--- src/rtl/dial_pkg.sv ---
// Shared types and default geometry for the dial tracker and its residual step.
// Per-instance widths are derived from module parameters; these types describe the default build.
package dial_pkg;

  localparam int DEFAULT_CLICK_BITS     = 10;
  localparam int DEFAULT_DIAL_CLICKS    = 100;
  localparam int DEFAULT_START_POSITION = 50;
  localparam int DEFAULT_RESULT_WIDTH   = 16;

  typedef logic [DEFAULT_CLICK_BITS-1:0]              click_cnt_t;
  typedef logic [$clog2(DEFAULT_DIAL_CLICKS)-1:0]     position_t;
  typedef logic [DEFAULT_RESULT_WIDTH-1:0]            result_t;

  typedef enum logic [1:0] {
    IDLE,
    REDUCE,
    FINAL
  } state_t;

endpackage

--- src/rtl/dial_residual_step.sv ---
// Combinational final move of a residual (< DIAL_CLICKS) from position p; no latency, no backpressure.
// zero_event is the landing flag in mode 0 and the pass-through-zero flag in mode 1.
module dial_residual_step
  import dial_pkg::*;
#(
  parameter int DIAL_CLICKS = DEFAULT_DIAL_CLICKS,
  parameter int POS_W       = $clog2(DIAL_CLICKS)
) (
  input  logic [POS_W-1:0] pos,
  input  logic [POS_W-1:0] residual,
  input  logic             dir,
  input  logic             mode,
  output logic [POS_W-1:0] new_pos,
  output logic             zero_event
);

  localparam logic [POS_W:0] LIM = (POS_W+1)'(DIAL_CLICKS);

  logic [POS_W:0] sum;
  logic [POS_W:0] sum_wrap;
  logic [POS_W:0] left_wrap;
  logic           pass;

  always_comb begin
    sum       = {1'b0, pos} + {1'b0, residual};
    sum_wrap  = sum - LIM;
    left_wrap = {1'b0, pos} + LIM - {1'b0, residual};
    pass      = 1'b0;
    new_pos   = pos;
    if (dir) begin
      if (sum >= LIM) begin
        new_pos = sum_wrap[POS_W-1:0];
        pass    = 1'b1;
      end else begin
        new_pos = sum[POS_W-1:0];
      end
    end else begin
      if (residual > pos) new_pos = left_wrap[POS_W-1:0];
      else                new_pos = pos - residual;
      // Starting on zero and moving left is not a pass; ending exactly on zero is.
      pass = (pos != '0) && (residual >= pos);
    end
    zero_event = mode ? pass : (new_pos == '0);
  end

endmodule

--- src/rtl/dial_tracker_mc.sv ---
// Dial tracker: accepts one rotation at a time, latency 1 + floor(click_count/DIAL_CLICKS) to crossings_valid.
// click_ready is high only in IDLE; whole-turn reduction runs one DIAL_CLICKS step per cycle, then one FINAL cycle.
module dial_tracker_mc
  import dial_pkg::*;
#(
  parameter int CLICK_BITS     = DEFAULT_CLICK_BITS,
  parameter int DIAL_CLICKS    = DEFAULT_DIAL_CLICKS,
  parameter int START_POSITION = DEFAULT_START_POSITION,
  parameter int RESULT_WIDTH   = DEFAULT_RESULT_WIDTH
) (
  input  logic                           clk,
  input  logic                           test_logic_reset,
  input  logic                           count_mode,
  input  logic                           click_valid,
  output logic                           click_ready,
  input  logic                           click_right_left,
  input  logic [CLICK_BITS-1:0]          click_count,
  input  logic                           end_of_file,
  output logic [$clog2(DIAL_CLICKS)-1:0] dial_position,
  output logic                           crossings_valid,
  output logic [CLICK_BITS-1:0]          crossings_count,
  output logic                           total_valid,
  output logic [RESULT_WIDTH-1:0]        total_count,
  output logic                           total_overflow
);

  localparam int POS_W = $clog2(DIAL_CLICKS);
  localparam int SUM_W = ((RESULT_WIDTH > CLICK_BITS) ? RESULT_WIDTH : CLICK_BITS) + 1;
  localparam logic [CLICK_BITS-1:0] DIAL_LIM  = CLICK_BITS'(DIAL_CLICKS);
  localparam logic [POS_W-1:0]      START_POS = POS_W'(START_POSITION);
  localparam logic [SUM_W-1:0]      RES_MAX   = {{(SUM_W-RESULT_WIDTH){1'b0}}, {RESULT_WIDTH{1'b1}}};

  state_t                  state_q, state_d;
  logic                    dir_q;
  logic                    mode_q;
  logic [CLICK_BITS-1:0]   rem_q;
  logic [CLICK_BITS-1:0]   rem_next;
  logic [CLICK_BITS-1:0]   cnt_q;
  logic [POS_W-1:0]        pos_q;
  logic [RESULT_WIDTH-1:0] total_q;
  logic                    ovf_q;
  logic                    tv_q;
  logic                    tv_set;
  logic                    accept;
  logic [POS_W-1:0]        step_pos;
  logic                    step_zero;
  logic [SUM_W-1:0]        sum_ext;

  assign click_ready     = (state_q == IDLE);
  assign accept          = click_valid && click_ready;
  assign rem_next        = rem_q - DIAL_LIM;
  assign crossings_valid = (state_q == FINAL);
  // Mode 0 never increments during REDUCE, so the same add serves both modes.
  assign crossings_count = cnt_q + CLICK_BITS'(step_zero);
  assign sum_ext         = SUM_W'(total_q) + SUM_W'(crossings_count);
  assign tv_set          = end_of_file && (state_q == IDLE) && !accept;
  assign total_valid     = tv_q || tv_set;
  assign dial_position   = pos_q;
  assign total_count     = total_q;
  assign total_overflow  = ovf_q;

  dial_residual_step #(
    .DIAL_CLICKS (DIAL_CLICKS),
    .POS_W       (POS_W)
  ) u_step (
    .pos        (pos_q),
    .residual   (rem_q[POS_W-1:0]),
    .dir        (dir_q),
    .mode       (mode_q),
    .new_pos    (step_pos),
    .zero_event (step_zero)
  );

  always_comb begin
    state_d = state_q;
    case (state_q)
      IDLE:    if (accept) state_d = (click_count >= DIAL_LIM) ? REDUCE : FINAL;
      REDUCE:  if (rem_next < DIAL_LIM) state_d = FINAL;
      FINAL:   state_d = IDLE;
      default: state_d = IDLE;
    endcase
  end

  always_ff @(posedge clk or posedge test_logic_reset) begin
    if (test_logic_reset) begin
      state_q <= IDLE;
      dir_q   <= 1'b0;
      mode_q  <= 1'b0;
      rem_q   <= '0;
      cnt_q   <= '0;
      pos_q   <= START_POS;
      total_q <= '0;
      ovf_q   <= 1'b0;
      tv_q    <= 1'b0;
    end else begin
      state_q <= state_d;
      if (tv_set) tv_q <= 1'b1;
      case (state_q)
        IDLE: begin
          if (accept) begin
            dir_q  <= click_right_left;
            mode_q <= count_mode;
            rem_q  <= click_count;
            cnt_q  <= '0;
          end
        end
        REDUCE: begin
          rem_q <= rem_next;
          if (mode_q) cnt_q <= cnt_q + 1'b1;
        end
        FINAL: begin
          pos_q <= step_pos;
          if (sum_ext > RES_MAX) begin
            total_q <= '1;
            ovf_q   <= 1'b1;
          end else begin
            total_q <= sum_ext[RESULT_WIDTH-1:0];
          end
        end
        default: ;
      endcase
    end
  end

endmodule

--- config.mk ---
export PLATFORM = ihp-sg13g2
export DESIGN_NAME = dial_tracker_mc
export DESIGN_NICKNAME = d
export VERILOG_FILES = /design/src/rtl/dial_pkg.sv /design/src/rtl/dial_residual_step.sv /design/src/rtl/dial_tracker_mc.sv
export SDC_FILE = /design/constraint.sdc
export NUM_CORES = 1
export LEC_CHECK = 0
export BUFFER_PORTS_ARGS = -buffer_cell sg13g2_buf_2
export CELL_PAD_IN_SITES_DETAIL_PLACEMENT = 0
export CELL_PAD_IN_SITES_GLOBAL_PLACEMENT = 2
export CORE_MARGIN = 20
export CORE_UTILIZATION = 30
export DETAILED_ROUTE_END_ITERATION = 6
export PLACE_DENSITY = 0.76
export SLEW_MARGIN = 20
export SYNTH_ARGS = -nofsm -noshare
export SYNTH_HDL_FRONTEND = slang
export SYNTH_HIERARCHICAL = 1
export SYNTH_SLANG_ARGS = --single-unit
export TNS_END_PERCENT = 50
--- constraint.sdc ---
create_clock -name clk -period 10.6 [get_ports clk]
set_input_delay 1.59 -clock clk [delete_from_list [all_inputs] [get_ports clk]]
set_output_delay 1.59 -clock clk [all_outputs]
set_load 0.05 [all_outputs]
==> summary.txt, run 1 <==
OUTCOME
----------------------------------------------------------------------------------------
Status .................................................................... complete, no violations

FLOORPLAN
----------------------------------------------------------------------------------------
TAP cells .................................................................            0
Horizontal die dimension ..................................................       207 um
Area of the core ..........................................................   27100 um^2
Initial Util ..............................................................        31.0%
Vertical die dimension ....................................................       207 um
Floorplan die area ........................................................   42900 um^2
Number of core rows .......................................................           43
Io pins ...................................................................           53

POWER AND IR DROP
----------------------------------------------------------------------------------------
Maximum vdd drop ..........................................................      1750 uV
Static leakage ............................................................      1160 nW
Power, Total ..............................................................    0.00125 W
Cell area power density ...................................................  139 nW/um^2

TIMING
----------------------------------------------------------------------------------------
Number of max-slew violations in the final report .........................            0
Post-route fraction of the period consumed by the critical path ...........        52.4%
Final-report hold violation count .........................................            0
Clock period minus final worst setup slack ................................      5.56 ns
Setup-violating endpoint count in the final report ........................            0
Worst-case setup margin in the final layout ...............................      5.04 ns
Highest clock rate ........................................................      180 MHz
Max transition margin .....................................................        81.1%
Pins over their fanout limit ..............................................            0
Sum of negative setup slack ...............................................         0 ns
Worst clock skew ..........................................................   0.00472 ns
Unrepaired setup endpoints after global routing ...........................        false
Transition at the pin with the smallest max-transition slack ..............     0.475 ns

ROUTING
----------------------------------------------------------------------------------------
Number of search-and-repair iterations in the first detailed-routing pass .            4
Metal2 wire length ........................................................      9.20 mm
DR top layer ..............................................................       Metal5
Final wirelength ..........................................................      18.9 mm
Routed length on Metal4 ...................................................       527 um
1st-iter DRT viols ........................................................          204
Vias per Instance .........................................................         6.54
Detailed-route DRC error count ............................................            0
Metal3 wire length ........................................................      9.21 mm
Detail Route Antenna Nets .................................................            0
Avg WL per Cell ...........................................................      26.3 um
Via count .................................................................         4712

CLOCKING
----------------------------------------------------------------------------------------
Post-CTS resize count .....................................................            0
Register clock-pin slew on the reported worst setup and hold paths ........      0.03 ns
# clock sinks .............................................................           49
Number of clock buffers inserted by TritonCTS .............................            9
Hold buffer count at CTS ..................................................            0
Buffer count from post-CTS setup fixing ...................................            0
TritonCTS clock tree ......................................................         done
Count of H-tree levels built during CTS ...................................            3
Clock latency on the worst-skew pair ......................................      0.18 ns
Maximum clock path buffer count ...........................................            2
Root buf cell ............................................................. sg13g2_buf_8

LOGIC SYNTHESIS
----------------------------------------------------------------------------------------
Synthesized instance count ................................................          650
Synth Area per Inst .......................................................    12.9 um^2
Number of distinct library cells after synthesis ..........................           38
Mapped Nets ...............................................................          666
Number of storage elements in the synthesis netlist .......................           49
Total standard cell area after synthesis ..................................    8380 um^2
Portion of the post-synthesis area used by sequential elements ............        28.6%
YS warnings ...............................................................            4

GLOBAL ROUTE
----------------------------------------------------------------------------------------
Maximum number of pins on one net before global-route repair ..............            9
Wire length of the first global-routing pass ..............................      30.1 mm
Initial antenna violation count ...........................................            0
Vias in the first global route ............................................         4829
Overall routing resource usage ............................................        5.95%
Remaining Overflow, GRT ...................................................            0

CELLS AND AREA
----------------------------------------------------------------------------------------
Filler instances ..........................................................         1824
Number of nets at the end of the flow .....................................          732
Reg area ..................................................................    2400 um^2
Share of layout cells above drive strength 1 ..............................        11.4%
# diodes ..................................................................            0
Post-Layout Cell Count ....................................................          721
Post-synthesis to final-layout area growth ................................        7.40%
Most common library cell in the layout ignoring fill and taps ............. sg13g2_o21ai_1
Leading cell types in the layout, fill and taps excluded .................. 66 x sg13g2_o21ai_1, 64 x sg13g2_nor2_1, 63 x sg13g2_nand2_1, 52 x sg13g2_buf_2, 49 x sg13g2_dfrbpq_1
Multi-input gate area .....................................................    5340 um^2
Final cell area excluding filler cells ....................................    9000 um^2

WORST SETUP PATH
----------------------------------------------------------------------------------------
Worst R2R Setup Slack .....................................................      5.98 ns
WP data arrival ...........................................................      3.97 ns
Worst setup path category .................................................   reg -> out
Critical path fanouts, max ................................................            8
Critical Path Start Type ..................................................    flip-flop
Data required time at the worst endpoint ..................................      9.01 ns
Critical path endpoint category ...........................................   output pin

JOB
----------------------------------------------------------------------------------------
Number of max-capacitance violations reported .............................            0

PLACEMENT
----------------------------------------------------------------------------------------
PortBufs ..................................................................           52
Placed Cells ..............................................................          705
Area of placed instances ..................................................    8750 um^2
Detailed placement HPWL ...................................................      15.1 mm
Worst-case setup slack after placement ....................................      5.28 ns
Routability congestion estimate ...........................................        0.519

MIN PATH
----------------------------------------------------------------------------------------
Class of the worst hold path ..............................................   reg -> reg

state kept, by name, summed over array words and instances (netlist names):
signal and count:
cnt_q 10, state_q 2, rem_q 10, mode_q 1
dir_q 1, dial_position 7, total_count 16, total_overflow 1
tv_q 1
power breakdown:
part | switching [W] | internal [W]
clock | 0.0000522 | 0.0000646
sequential | 0.0000506 | 0.000340
combinational | 0.000477 | 0.000265
path summary, 6_finish.rpt:
kind,start,end,cells after the start
min in group asynchronous,test_logic_reset,rem_q[6],2
max in group asynchronous,test_logic_reset,total_count[0],5
max reg2reg,dial_position[1],total_count[9],22
min reg2reg,dial_position[4],dial_position[4],2
max,dial_position[1],crossings_count[9],18
min,dial_position[4],dial_position[4],2
critical path, stage by stage, from the launching register on:
cell,delay [ns]
sg13g2_dfrbpq_1,0.18
sg13g2_inv_1,0.09
sg13g2_a21o_1,0.14
sg13g2_a221oi_1,0.41
sg13g2_or4_1,0.24
sg13g2_nand4_1,0.26
sg13g2_and4_1,0.18
sg13g2_a221oi_1,0.09
sg13g2_o21ai_1,0.11
sg13g2_xnor2_1,0.14
sg13g2_or4_1,0.23
sg13g2_or4_1,0.16
sg13g2_o21ai_1,0.30
sg13g2_nand4_1,0.39
sg13g2_nor3_2,0.29
sg13g2_nand3_1,0.18
sg13g2_xor2_1,0.14
sg13g2_inv_2,0.09
sg13g2_buf_2,0.17
metrics by stage:
step	util [%]	hold slack (ns)
final	33.2	0.285
after detailed placement	32.3	0.279
after CTS	33.2	0.288
after floorplan	-	0.263
after global routing	33.2	0.297
after global placement	32.3	0.270
layer usage:
metal | vias to the layer above | GRT usage [%]
Metal3 | 88 | 10.6
Metal2 | 2158 | 13.4
Metal1 | 2464 | -
Metal5 | - | 0
Metal4 | 2 | 0.0628
cells in the mapped netlist:
master | instances | share of area [%]
sg13g2_o21ai_1 | 66 | 7.1
sg13g2_nor2_1 | 64 | 5.5
sg13g2_nand2_1 | 63 | 5.5
sg13g2_dfrbpq_1 | 49 | 29
sg13g2_a21oi_1 | 39 | 4.2
sg13g2_inv_1 | 33 | 2.1
sg13g2_buf_1 | 31 | 2.7
sg13g2_nor3_1 | 28 | 3.0
sg13g2_and2_1 | 22 | 2.4
sg13g2_nand2b_1 | 22 | 2.4
sg13g2_xnor2_1 | 22 | 3.8
sg13g2_nor4_1 | 19 | 2.5
sg13g2_a221oi_1 | 17 | 2.9
sg13g2_a22oi_1 | 17 | 2.2
sg13g2_xor2_1 | 17 | 2.9
sg13g2_nand3_1 | 16 | 1.7
sg13g2_nor2b_1 | 15 | 1.6
sg13g2_a21o_1 | 13 | 2.0
sg13g2_mux2_1 | 12 | 2.6
sg13g2_nand4_1 | 11 | 1.4
sg13g2_or4_1 | 11 | 1.9
sg13g2_or2_1 | 10 | 1.1
sg13g2_and3_1 | 8 | 1.2
sg13g2_buf_4 | 6 | 1.0
sg13g2_nor4_2 | 6 | 1.6
sg13g2_a21oi_2 | 5 | 0.87
sg13g2_and4_1 | 5 | 0.87
sg13g2_buf_2 | 5 | 0.54
sg13g2_nor3_2 | 4 | 0.78
sg13g2_or3_1 | 3 | 0.45
sg13g2_buf_8 | 2 | 0.56
sg13g2_nand3b_1 | 2 | 0.30
sg13g2_or4_2 | 2 | 0.39
sg13g2_and2_2 | 1 | 0.13
sg13g2_buf_16 | 1 | 0.54
sg13g2_inv_2 | 1 | 0.087
sg13g2_nor2b_2 | 1 | 0.15
sg13g2_or3_2 | 1 | 0.17
kinds of logic (layout without fill, tap and decap cells):
family	after synthesis	after routing	share of synthesized area, %
compound gates	157	157	19.3
xor+xnor	39	39	6.76
buf+inv	79	150	7.60
flops	49	49	28.6
mux	12	12	2.60
simple gates	314	314	35.1
final cells by class:
cell class	count	area share (%)
repair buffers	100	9.11
multi-input cells	522	59.4
clock inverters	7	0.423
inverters	34	2.08
flip-flops and latches	49	26.7
clock buffers	9	2.36
No activity file was read; power rests on OpenSTA's default activity.
==> inputs of run 2 (changes only) <==
--- a/config.mk
+++ b/config.mk
@@ -5,13 +5,14 @@
 export SDC_FILE = /design/constraint.sdc
 export NUM_CORES = 1
 export LEC_CHECK = 0
+export ABC_AREA = 1
 export BUFFER_PORTS_ARGS = -buffer_cell sg13g2_buf_2
 export CELL_PAD_IN_SITES_DETAIL_PLACEMENT = 0
 export CELL_PAD_IN_SITES_GLOBAL_PLACEMENT = 2
 export CORE_MARGIN = 20
 export CORE_UTILIZATION = 30
 export DETAILED_ROUTE_END_ITERATION = 6
-export PLACE_DENSITY = 0.76
+export PLACE_DENSITY = 0.82
 export SLEW_MARGIN = 20
 export SYNTH_ARGS = -nofsm -noshare
 export SYNTH_HDL_FRONTEND = slang
==> constraint.sdc (replaced) <==
create_clock -name clk -period 5 [get_ports clk]
set_input_delay 0.75 -clock clk [delete_from_list [all_inputs] [get_ports clk]]
set_output_delay 0.75 -clock clk [all_outputs]
set_load 0.05 [all_outputs]
==> run 2 against run 1 <==
Effect of this change: die area down 19%; clock skew about the same; global-route usage down 0.46 points; design area down 19%; worst hold slack worse by 0.0038 ns; register-to-register slack worse by 4.6 ns; non-clock buffer count down 32.
==> summary.txt, run 2 <==
TIMING
----------------------------------------------------------------------------------------
Worst clock skew ..........................................................   0.00489 ns   was 0.00472 ns
Number of max-slew violations in the final report .........................            0   unchanged
Transition at the pin with the smallest max-transition slack ..............     0.316 ns   was 0.475 ns
Max transition margin .....................................................        87.4%   was 81.1%
Pins over their fanout limit ..............................................            0   unchanged
Post-route fraction of the period consumed by the critical path ...........        72.9%
Unrepaired setup endpoints after global routing ...........................        false   unchanged
Clock period minus final worst setup slack ................................      3.64 ns
Sum of negative setup slack ...............................................         0 ns   unchanged
Final-report hold violation count .........................................            0   unchanged
Setup-violating endpoint count in the final report ........................            0   unchanged
Highest clock rate ........................................................      274 MHz

CLOCKING
----------------------------------------------------------------------------------------
Clock latency on the worst-skew pair ......................................      0.17 ns   was 0.18 ns
Maximum clock path buffer count ...........................................            2   unchanged
Post-CTS resize count .....................................................            0   unchanged
Hold buffer count at CTS ..................................................            0   unchanged
Count of H-tree levels built during CTS ...................................            3   unchanged
Buffer count from post-CTS setup fixing ...................................            0   unchanged
Root buf cell ............................................................. sg13g2_buf_8   unchanged
TritonCTS clock tree ......................................................         done   unchanged
Number of clock buffers inserted by TritonCTS .............................            9   unchanged
# clock sinks .............................................................           49   unchanged
Register clock-pin slew on the reported worst setup and hold paths ........      0.03 ns   about the same

LOGIC SYNTHESIS
----------------------------------------------------------------------------------------
Mapped Nets ...............................................................          523   was 666
Synthesized instance count ................................................          507   was 650
Dominant cells by area after synthesis .................................... sg13g2_dfrbpq_1 37%, sg13g2_nand2_1 9.9%, sg13g2_xnor2_1 7.4%   was sg13g2_dfrbpq_1 29%, sg13g2_o21ai_1 7.1%, sg13g2_nor2_1 5.5%
Cell type contributing the most total cell area after synthesis ........... sg13g2_dfrbpq_1   unchanged
Most instantiated library cell after synthesis ............................ sg13g2_nand2_1   was sg13g2_o21ai_1
Number of distinct library cells after synthesis ..........................           28   was 38
Portion of the post-synthesis area used by sequential elements ............        37.2%   was 28.6%
Area share of the largest cell type after synthesis .......................        37.2%   was 28.6%
Top flip-flop cell by instance count after synthesis ...................... sg13g2_dfrbpq_1   unchanged
Leading post-synthesis cells by instance count ............................ 88 x sg13g2_nand2_1, 78 x sg13g2_inv_1, 51 x sg13g2_nor2_1   was 66 x sg13g2_o21ai_1, 64 x sg13g2_nor2_1, 63 x sg13g2_nand2_1
Synth Area per Inst .......................................................    12.7 um^2   was 12.9 um^2
Total standard cell area after synthesis ..................................    6450 um^2   was 8380 um^2
YS warnings ...............................................................            4   unchanged
Number of storage elements in the synthesis netlist .......................           49   unchanged

MIN PATH
----------------------------------------------------------------------------------------
Worst Hold Launch .........................................................         tv_q   was dial_position[4]
Hold worst-path end .......................................................         tv_q   was dial_position[4]
Worst hold path depth .....................................................            1   was 2
Class of the worst hold path ..............................................   reg -> reg   unchanged

GLOBAL ROUTE
----------------------------------------------------------------------------------------
Remaining Overflow, GRT ...................................................            0   unchanged
Overall routing resource usage ............................................        5.49%   was 5.95%
Initial antenna violation count ...........................................            0   unchanged
Wire length of the first global-routing pass ..............................      22.0 mm   was 30.1 mm
Vias in the first global route ............................................         3551   was 4829
Maximum number of pins on one net before global-route repair ..............            9   unchanged

WORST SETUP PATH
----------------------------------------------------------------------------------------
Peak per-stage delay on the critical path .................................      0.19 ns   was 0.41 ns
Critical Path Start Type ..................................................    flip-flop   unchanged
Worst flop-to-flop path endpoint .......................................... total_count[4]   was total_count[9]
Highest-delay cell along the critical path ................................ sg13g2_buf_1   was sg13g2_a221oi_1
Critical path endpoint category ...........................................    flip-flop   was output pin
Number of cell instances on the worst register-to-register path ...........           39   was 22
WP data arrival ...........................................................      3.69 ns   was 3.97 ns
Data required time at the worst endpoint ..................................      5.05 ns   was 9.01 ns
Worst flop-to-flop path startpoint ........................................ dial_position[1]   unchanged
Cell type with the highest occurrence count on the critical path .......... sg13g2_nand2_1   was sg13g2_or4_1
Worst R2R Setup Slack .....................................................      1.36 ns   was 5.98 ns
Worst setup path category .................................................   reg -> reg   was reg -> out
Critical path fanouts, max ................................................            8   unchanged

ROUTING
----------------------------------------------------------------------------------------
Via count .................................................................         3303   was 4712
Avg WL per Cell ...........................................................      22.9 um   was 26.3 um
Vias per Instance .........................................................         5.62   was 6.54
Number of search-and-repair iterations in the first detailed-routing pass .            4   unchanged
Metal2 wire length ........................................................      6.98 mm   was 9.20 mm
Detailed-route DRC error count ............................................            0   unchanged
Routed length on Metal4 ...................................................       152 um   was 527 um
Detail Route Antenna Nets .................................................            0   unchanged
Metal3 wire length ........................................................      6.31 mm   was 9.21 mm
Final wirelength ..........................................................      13.4 mm   was 18.9 mm
1st-iter DRT viols ........................................................          148   was 204

CELLS AND AREA
----------------------------------------------------------------------------------------
Number of nets at the end of the flow .....................................          599   was 732
Reg area ..................................................................    2400 um^2   unchanged
Post-synthesis to final-layout area growth ................................        12.4%   was 7.40%
# diodes ..................................................................            0   unchanged
Share of layout cells above drive strength 1 ..............................        16.8%   was 11.4%
Flip-flop count of the largest register after layout ......................           16   unchanged
Multi-input gate area .....................................................    3550 um^2   was 5340 um^2
Most common library cell in the layout ignoring fill and taps ............. sg13g2_nand2_1   was sg13g2_o21ai_1
Leading cell types in the layout, fill and taps excluded .................. 88 x sg13g2_nand2_1, 85 x sg13g2_inv_1, 52 x sg13g2_buf_2, 51 x sg13g2_nor2_1, 49 x sg13g2_dfrbpq_1   was 66 x sg13g2_o21ai_1, 64 x sg13g2_nor2_1, 63 x sg13g2_nand2_1, 52 x sg13g2_buf_2, 49 x sg13g2_dfrbpq_1
Filler instances ..........................................................         1449   was 1824

PLACEMENT
----------------------------------------------------------------------------------------
Detailed placement HPWL ...................................................      11.1 mm   was 15.1 mm
PortBufs ..................................................................           52   unchanged
Routability congestion estimate ...........................................        0.527   was 0.519

JOB
----------------------------------------------------------------------------------------
Number of max-capacitance violations reported .............................            0   unchanged

FLOORPLAN
----------------------------------------------------------------------------------------
Vertical die dimension ....................................................       187 um   was 207 um
Initial Util ..............................................................        30.7%   was 31.0%
Number of core rows .......................................................           38   was 43
Area of the core ..........................................................   21000 um^2   was 27100 um^2
Horizontal die dimension ..................................................       187 um   was 207 um
TAP cells .................................................................            0   unchanged
Io pins ...................................................................           53   unchanged
Floorplan die area ........................................................   34800 um^2   was 42900 um^2

OUTCOME
----------------------------------------------------------------------------------------
Status .................................................................... complete, no violations   unchanged

[run 2: changes by cell type in the layout (fill, tap and decap cells not counted), sizes merged, moves of 12 or more]
cell / change
o21ai: -32
nor4: -22
a22oi: -14
nand2: +46
inv: +49
nor3: -28
or4: -13
and2: -18
nand3: +12
buf: -32
a221oi: -17
[run 2: layer usage]
metal | GRT usage, % | share of wire, %
Metal2 | 12.9 | 52
Metal3 | 9.38 | 47
Metal4 | 0.0130 | 1.1
Metal5 | 0 | 0
[run 2: how the worst max path moves through the flow]
stage | from | endpoint | depth (start not counted)
floorplan | dial_position[1] | total_count[15] | 37
global placement | dial_position[1] | total_count[3] | 39
detailed placement | dial_position[1] | total_count[4] | 39
CTS | dial_position[1] | total_count[4] | 39
global route | dial_position[1] | total_count[3] | 39
finish | dial_position[1] | total_count[4] | 39
[run 2: critical path: cells and delay by family (launching register included)]
kind | cells | cell delay [ns]
AO/OA/AOI/OAI | 4 | 0.52
AND/OR/NAND/NOR | 31 | 2.36
buffers and inverters | 4 | 0.48
flip-flops | 1 | 0.18
[run 2: area by class of cell]
class	count	area share (%)
inverter	83	6.35
sequential	49	33.1
clock inverter	7	0.525
timing repair buffer	68	8.10
multi-input combinational	372	49.0
clock buffer	9	2.93
[run 2: kinds of logic after synthesis]
| kind of cell | synth area share, % |
|---|---|
| flops | 37.2 |
| mux | 2.25 |
| buf+inv | 7.73 |
| compound gates | 12.8 |
| xor+xnor | 9.22 |
| simple gates | 30.8 |
[run 2: per-stage QoR]
step / setup slack (ns) / hold slack, ns / cell area (um^2) / util, % / std cells
after CTS: 1.31 / 0.288 / 7250 / 34.5 / 588
after global routing: 0.819 / 0.295 / 7250 / 34.5 / 588
after detailed placement: 1.32 / 0.278 / 7000 / 33.3 / 572
after global placement: 1.34 / 0.270 / 7000 / 33.3 / 572
after floorplan: 1.62 / 0.261 / 6450 / - / 507
final: 1.36 / 0.281 / 7250 / 34.5 / 588
Power of run 2 is not shown: default switching activity piles up to over one toggle a cycle in this logic, so the estimate is an artifact.
==> inputs of run 3 (changes only) <==
--- a/config.mk
+++ b/config.mk
@@ -5,14 +5,14 @@
 export SDC_FILE = /design/constraint.sdc
 export NUM_CORES = 1
 export LEC_CHECK = 0
-export ABC_AREA = 1
+export ABC_AREA = 0
 export BUFFER_PORTS_ARGS = -buffer_cell sg13g2_buf_2
 export CELL_PAD_IN_SITES_DETAIL_PLACEMENT = 0
 export CELL_PAD_IN_SITES_GLOBAL_PLACEMENT = 2
 export CORE_MARGIN = 20
 export CORE_UTILIZATION = 30
 export DETAILED_ROUTE_END_ITERATION = 6
-export PLACE_DENSITY = 0.82
+export PLACE_DENSITY = 0.79
 export SLEW_MARGIN = 20
 export SYNTH_ARGS = -nofsm -noshare
 export SYNTH_HDL_FRONTEND = slang
==> constraint.sdc (replaced) <==
create_clock -name clk -period 3.25 [get_ports clk]
set_input_delay 0.4875 -clock clk [delete_from_list [all_inputs] [get_ports clk]]
set_output_delay 0.4875 -clock clk [all_outputs]
set_load 0.05 [all_outputs]
==> run 3 against run 2 <==
Effect of this change: wire length grew 54%; fmax fell by 1.1%; the run now ends with negative setup slack unresolved; largest cell class unchanged; register-to-register slack lost 1.8 ns.
==> summary.txt, run 3 (synthesis gave the netlist of run 1 again) <==
TIMING
----------------------------------------------------------------------------------------
Number of max-slew violations in the final report .........................            0   unchanged
Max transition margin .....................................................        86.5%   was 87.4%
Unrepaired setup endpoints after global routing ...........................         true   was false
Pins over their fanout limit ..............................................            0   unchanged
Worst clock skew ..........................................................   0.00622 ns   was 0.00489 ns
Setup-violating endpoint count in the final report ........................           25   was 0
Post-route fraction of the period consumed by the critical path ...........         113%   was 72.9%
Highest clock rate ........................................................      271 MHz   was 274 MHz
Transition at the pin with the smallest max-transition slack ..............     0.339 ns   was 0.316 ns
Worst-case hold slack .....................................................     0.290 ns   was 0.281 ns
Clock period minus final worst setup slack ................................      3.68 ns   was 3.64 ns
Final-report hold violation count .........................................            0   unchanged
Worst-case setup margin in the final layout ...............................    -0.434 ns   was 1.36 ns

WORST SETUP PATH
----------------------------------------------------------------------------------------
Critical path fanouts, max ................................................            7   was 8
WP data arrival ...........................................................      3.74 ns   was 3.69 ns
Highest-delay cell along the critical path ................................ sg13g2_a221oi_1   was sg13g2_buf_1
Cell type with the highest occurrence count on the critical path .......... sg13g2_buf_1   was sg13g2_nand2_1
Critical Path Start Type ..................................................    flip-flop   unchanged
Worst setup path category .................................................   reg -> reg   unchanged
Data required time at the worst endpoint ..................................      3.30 ns   was 5.05 ns
Critical path endpoint category ...........................................    flip-flop   unchanged
Peak per-stage delay on the critical path .................................      0.23 ns   was 0.19 ns

ROUTING
----------------------------------------------------------------------------------------
Final wirelength ..........................................................      20.8 mm   was 13.4 mm
Detailed-route DRC error count ............................................            0   unchanged
1st-iter DRT viols ........................................................          258   was 148
Number of search-and-repair iterations in the first detailed-routing pass .            4   unchanged
Avg WL per Cell ...........................................................      22.8 um   was 22.9 um
Via count .................................................................         5381   was 3303
Detail Route Antenna Nets .................................................            0   unchanged
Vias per Instance .........................................................         5.90   was 5.62

CELLS AND AREA
----------------------------------------------------------------------------------------
# diodes ..................................................................            0   unchanged
Share of layout cells above drive strength 1 ..............................        16.6%   was 16.8%
Filler instances ..........................................................         1786   was 1449
Most common library cell in the layout ignoring fill and taps ............. sg13g2_buf_1   was sg13g2_nand2_1
Number of nets at the end of the flow .....................................          923   was 599
Flip-flop count of the largest register after layout ......................           16   unchanged
Post-synthesis to final-layout area growth ................................        29.2%   was 12.4%
Leading cell types in the layout, fill and taps excluded .................. 200 x sg13g2_buf_1, 75 x sg13g2_buf_2, 66 x sg13g2_o21ai_1, 64 x sg13g2_nor2_1, 57 x sg13g2_nand2_1   was 88 x sg13g2_nand2_1, 85 x sg13g2_inv_1, 52 x sg13g2_buf_2, 51 x sg13g2_nor2_1, 49 x sg13g2_dfrbpq_1
Post-Layout Cell Count ....................................................          912   was 588

GLOBAL ROUTE
----------------------------------------------------------------------------------------
Overall routing resource usage ............................................        6.33%   was 5.49%
Wire length of the first global-routing pass ..............................      32.3 mm   was 22.0 mm
Vias in the first global route ............................................         5384   was 3551
Initial antenna violation count ...........................................            0   unchanged
Remaining Overflow, GRT ...................................................            0   unchanged
Maximum number of pins on one net before global-route repair ..............            9   unchanged

CLOCKING
----------------------------------------------------------------------------------------
Count of H-tree levels built during CTS ...................................            3   unchanged
Maximum clock path buffer count ...........................................            2   unchanged
Hold buffer count at CTS ..................................................            0   unchanged
Register clock-pin slew on the reported worst setup and hold paths ........      0.03 ns   about the same
Clock latency on the worst-skew pair ......................................      0.18 ns   was 0.17 ns
TritonCTS clock tree ......................................................         done   unchanged
# clock sinks .............................................................           49   unchanged
Number of clock buffers inserted by TritonCTS .............................            9   unchanged
Root buf cell ............................................................. sg13g2_buf_8   unchanged

FLOORPLAN
----------------------------------------------------------------------------------------
Number of core rows .......................................................           43   was 38
Area of the core ..........................................................   27100 um^2   was 21000 um^2
Floorplan die area ........................................................   42900 um^2   was 34800 um^2
Vertical die dimension ....................................................       207 um   was 187 um
Initial Util ..............................................................        31.0%   was 30.7%
Io pins ...................................................................           53   unchanged
Horizontal die dimension ..................................................       207 um   was 187 um
TAP cells .................................................................            0   unchanged

POWER AND IR DROP
----------------------------------------------------------------------------------------
Cell area power density ...................................................  452 nW/um^2
Static leakage ............................................................      1060 nW
Power, Total ..............................................................    0.00490 W
Maximum vdd drop ..........................................................      5650 uV

PLACEMENT
----------------------------------------------------------------------------------------
Worst-case setup slack after placement ....................................    -0.459 ns   was 1.32 ns
Routability congestion estimate ...........................................        0.516   was 0.527
Detailed placement HPWL ...................................................      16.4 mm   was 11.1 mm
PortBufs ..................................................................           52   unchanged
Placed Cells ..............................................................          852   was 572

OUTCOME
----------------------------------------------------------------------------------------
Violations in the final reports ........................................... negative setup slack
Status .................................................................... complete, but fails checks   was complete, no violations

MIN PATH
----------------------------------------------------------------------------------------
Class of the worst hold path ..............................................   reg -> reg   unchanged

JOB
----------------------------------------------------------------------------------------
Number of max-capacitance violations reported .............................            0   unchanged

## run 3: changes by cell type in the layout (fill, tap and decap cells not counted), moves of 14 or more
cell             change
sg13g2_o21ai_1      +32
sg13g2_a221oi_1     +17
sg13g2_inv_1        -49
sg13g2_nor3_1       +17
sg13g2_nand2b_1     +14
sg13g2_nand2_1      -31
sg13g2_and2_1       +17
sg13g2_a22oi_1      +14
sg13g2_buf_2        +23
sg13g2_buf_1       +184
sg13g2_nand2_2      -15
## run 3: per-stage QoR
stage / util, % / setup TNS [ns] / area [um^2]
floorplan: - / -2.36 / 8450
global placement: 36.8 / -7.70 / 9960
detailed placement: 36.8 / -7.98 / 9960
CTS: 39.1 / -7.68 / 10600
global route: 40.0 / -14.13 / 10800
finish: 40.0 / -8.29 / 10800
## run 3: layer usage
layer   share of wire [%]  up-vias  track usage [%]  wire (um)
Metal5                  0        -                0          0
Metal4                1.3        0           0.0419        274
Metal1                  -     2852                -          -
Metal2                 51     2439             14.4      10600
Metal3                 48       90             11.2       9910
## run 3: repair_timing
item,CTS,global route
pin swaps,22,27
gates cloned,0,0
resized for setup,32,18
endpoints found under the setup margin,27,27
setup buffers,26,20
## run 3: final timing paths
kind	start	endpoint	slack, ns	cells past startpoint
setup / recovery	dial_position[1]	total_count[6]	-0.43	29
hold / removal	tv_q	tv_q	0.29	1
setup reg to reg	dial_position[1]	total_count[6]	-0.43	29
hold reg to reg	tv_q	tv_q	0.29	1
max in group asynchronous	test_logic_reset	mode_q	2.05	4
min in group asynchronous	test_logic_reset	cnt_q[9]	0.63	2
## run 3: area by class of cell
| cell class | count | area, um^2 | area share, % |
|---|---|---|---|
| multi-input combinational | 522 | 5490 | 50.7 |
| timing repair buffer | 291 | 2470 | 22.8 |
| sequential | 49 | 2410 | 22.2 |
| clock buffer | 9 | 212 | 1.96 |
| inverter | 34 | 205 | 1.89 |
| clock inverter | 7 | 38.1 | 0.352 |
## run 3: worst max-delay path: cells and delay by family (launching register included)
family | cells | cell delay (ns)
compound gates | 9 | 1.17
flops | 1 | 0.20
xor+xnor | 3 | 0.41
simple gates | 7 | 0.84
buf+inv | 10 | 0.94
## run 3: power by group
part	switching, W	internal [W]
clock network	0.000164	0.000210
logic	0.00184	0.00141
registers	0.000163	0.00111
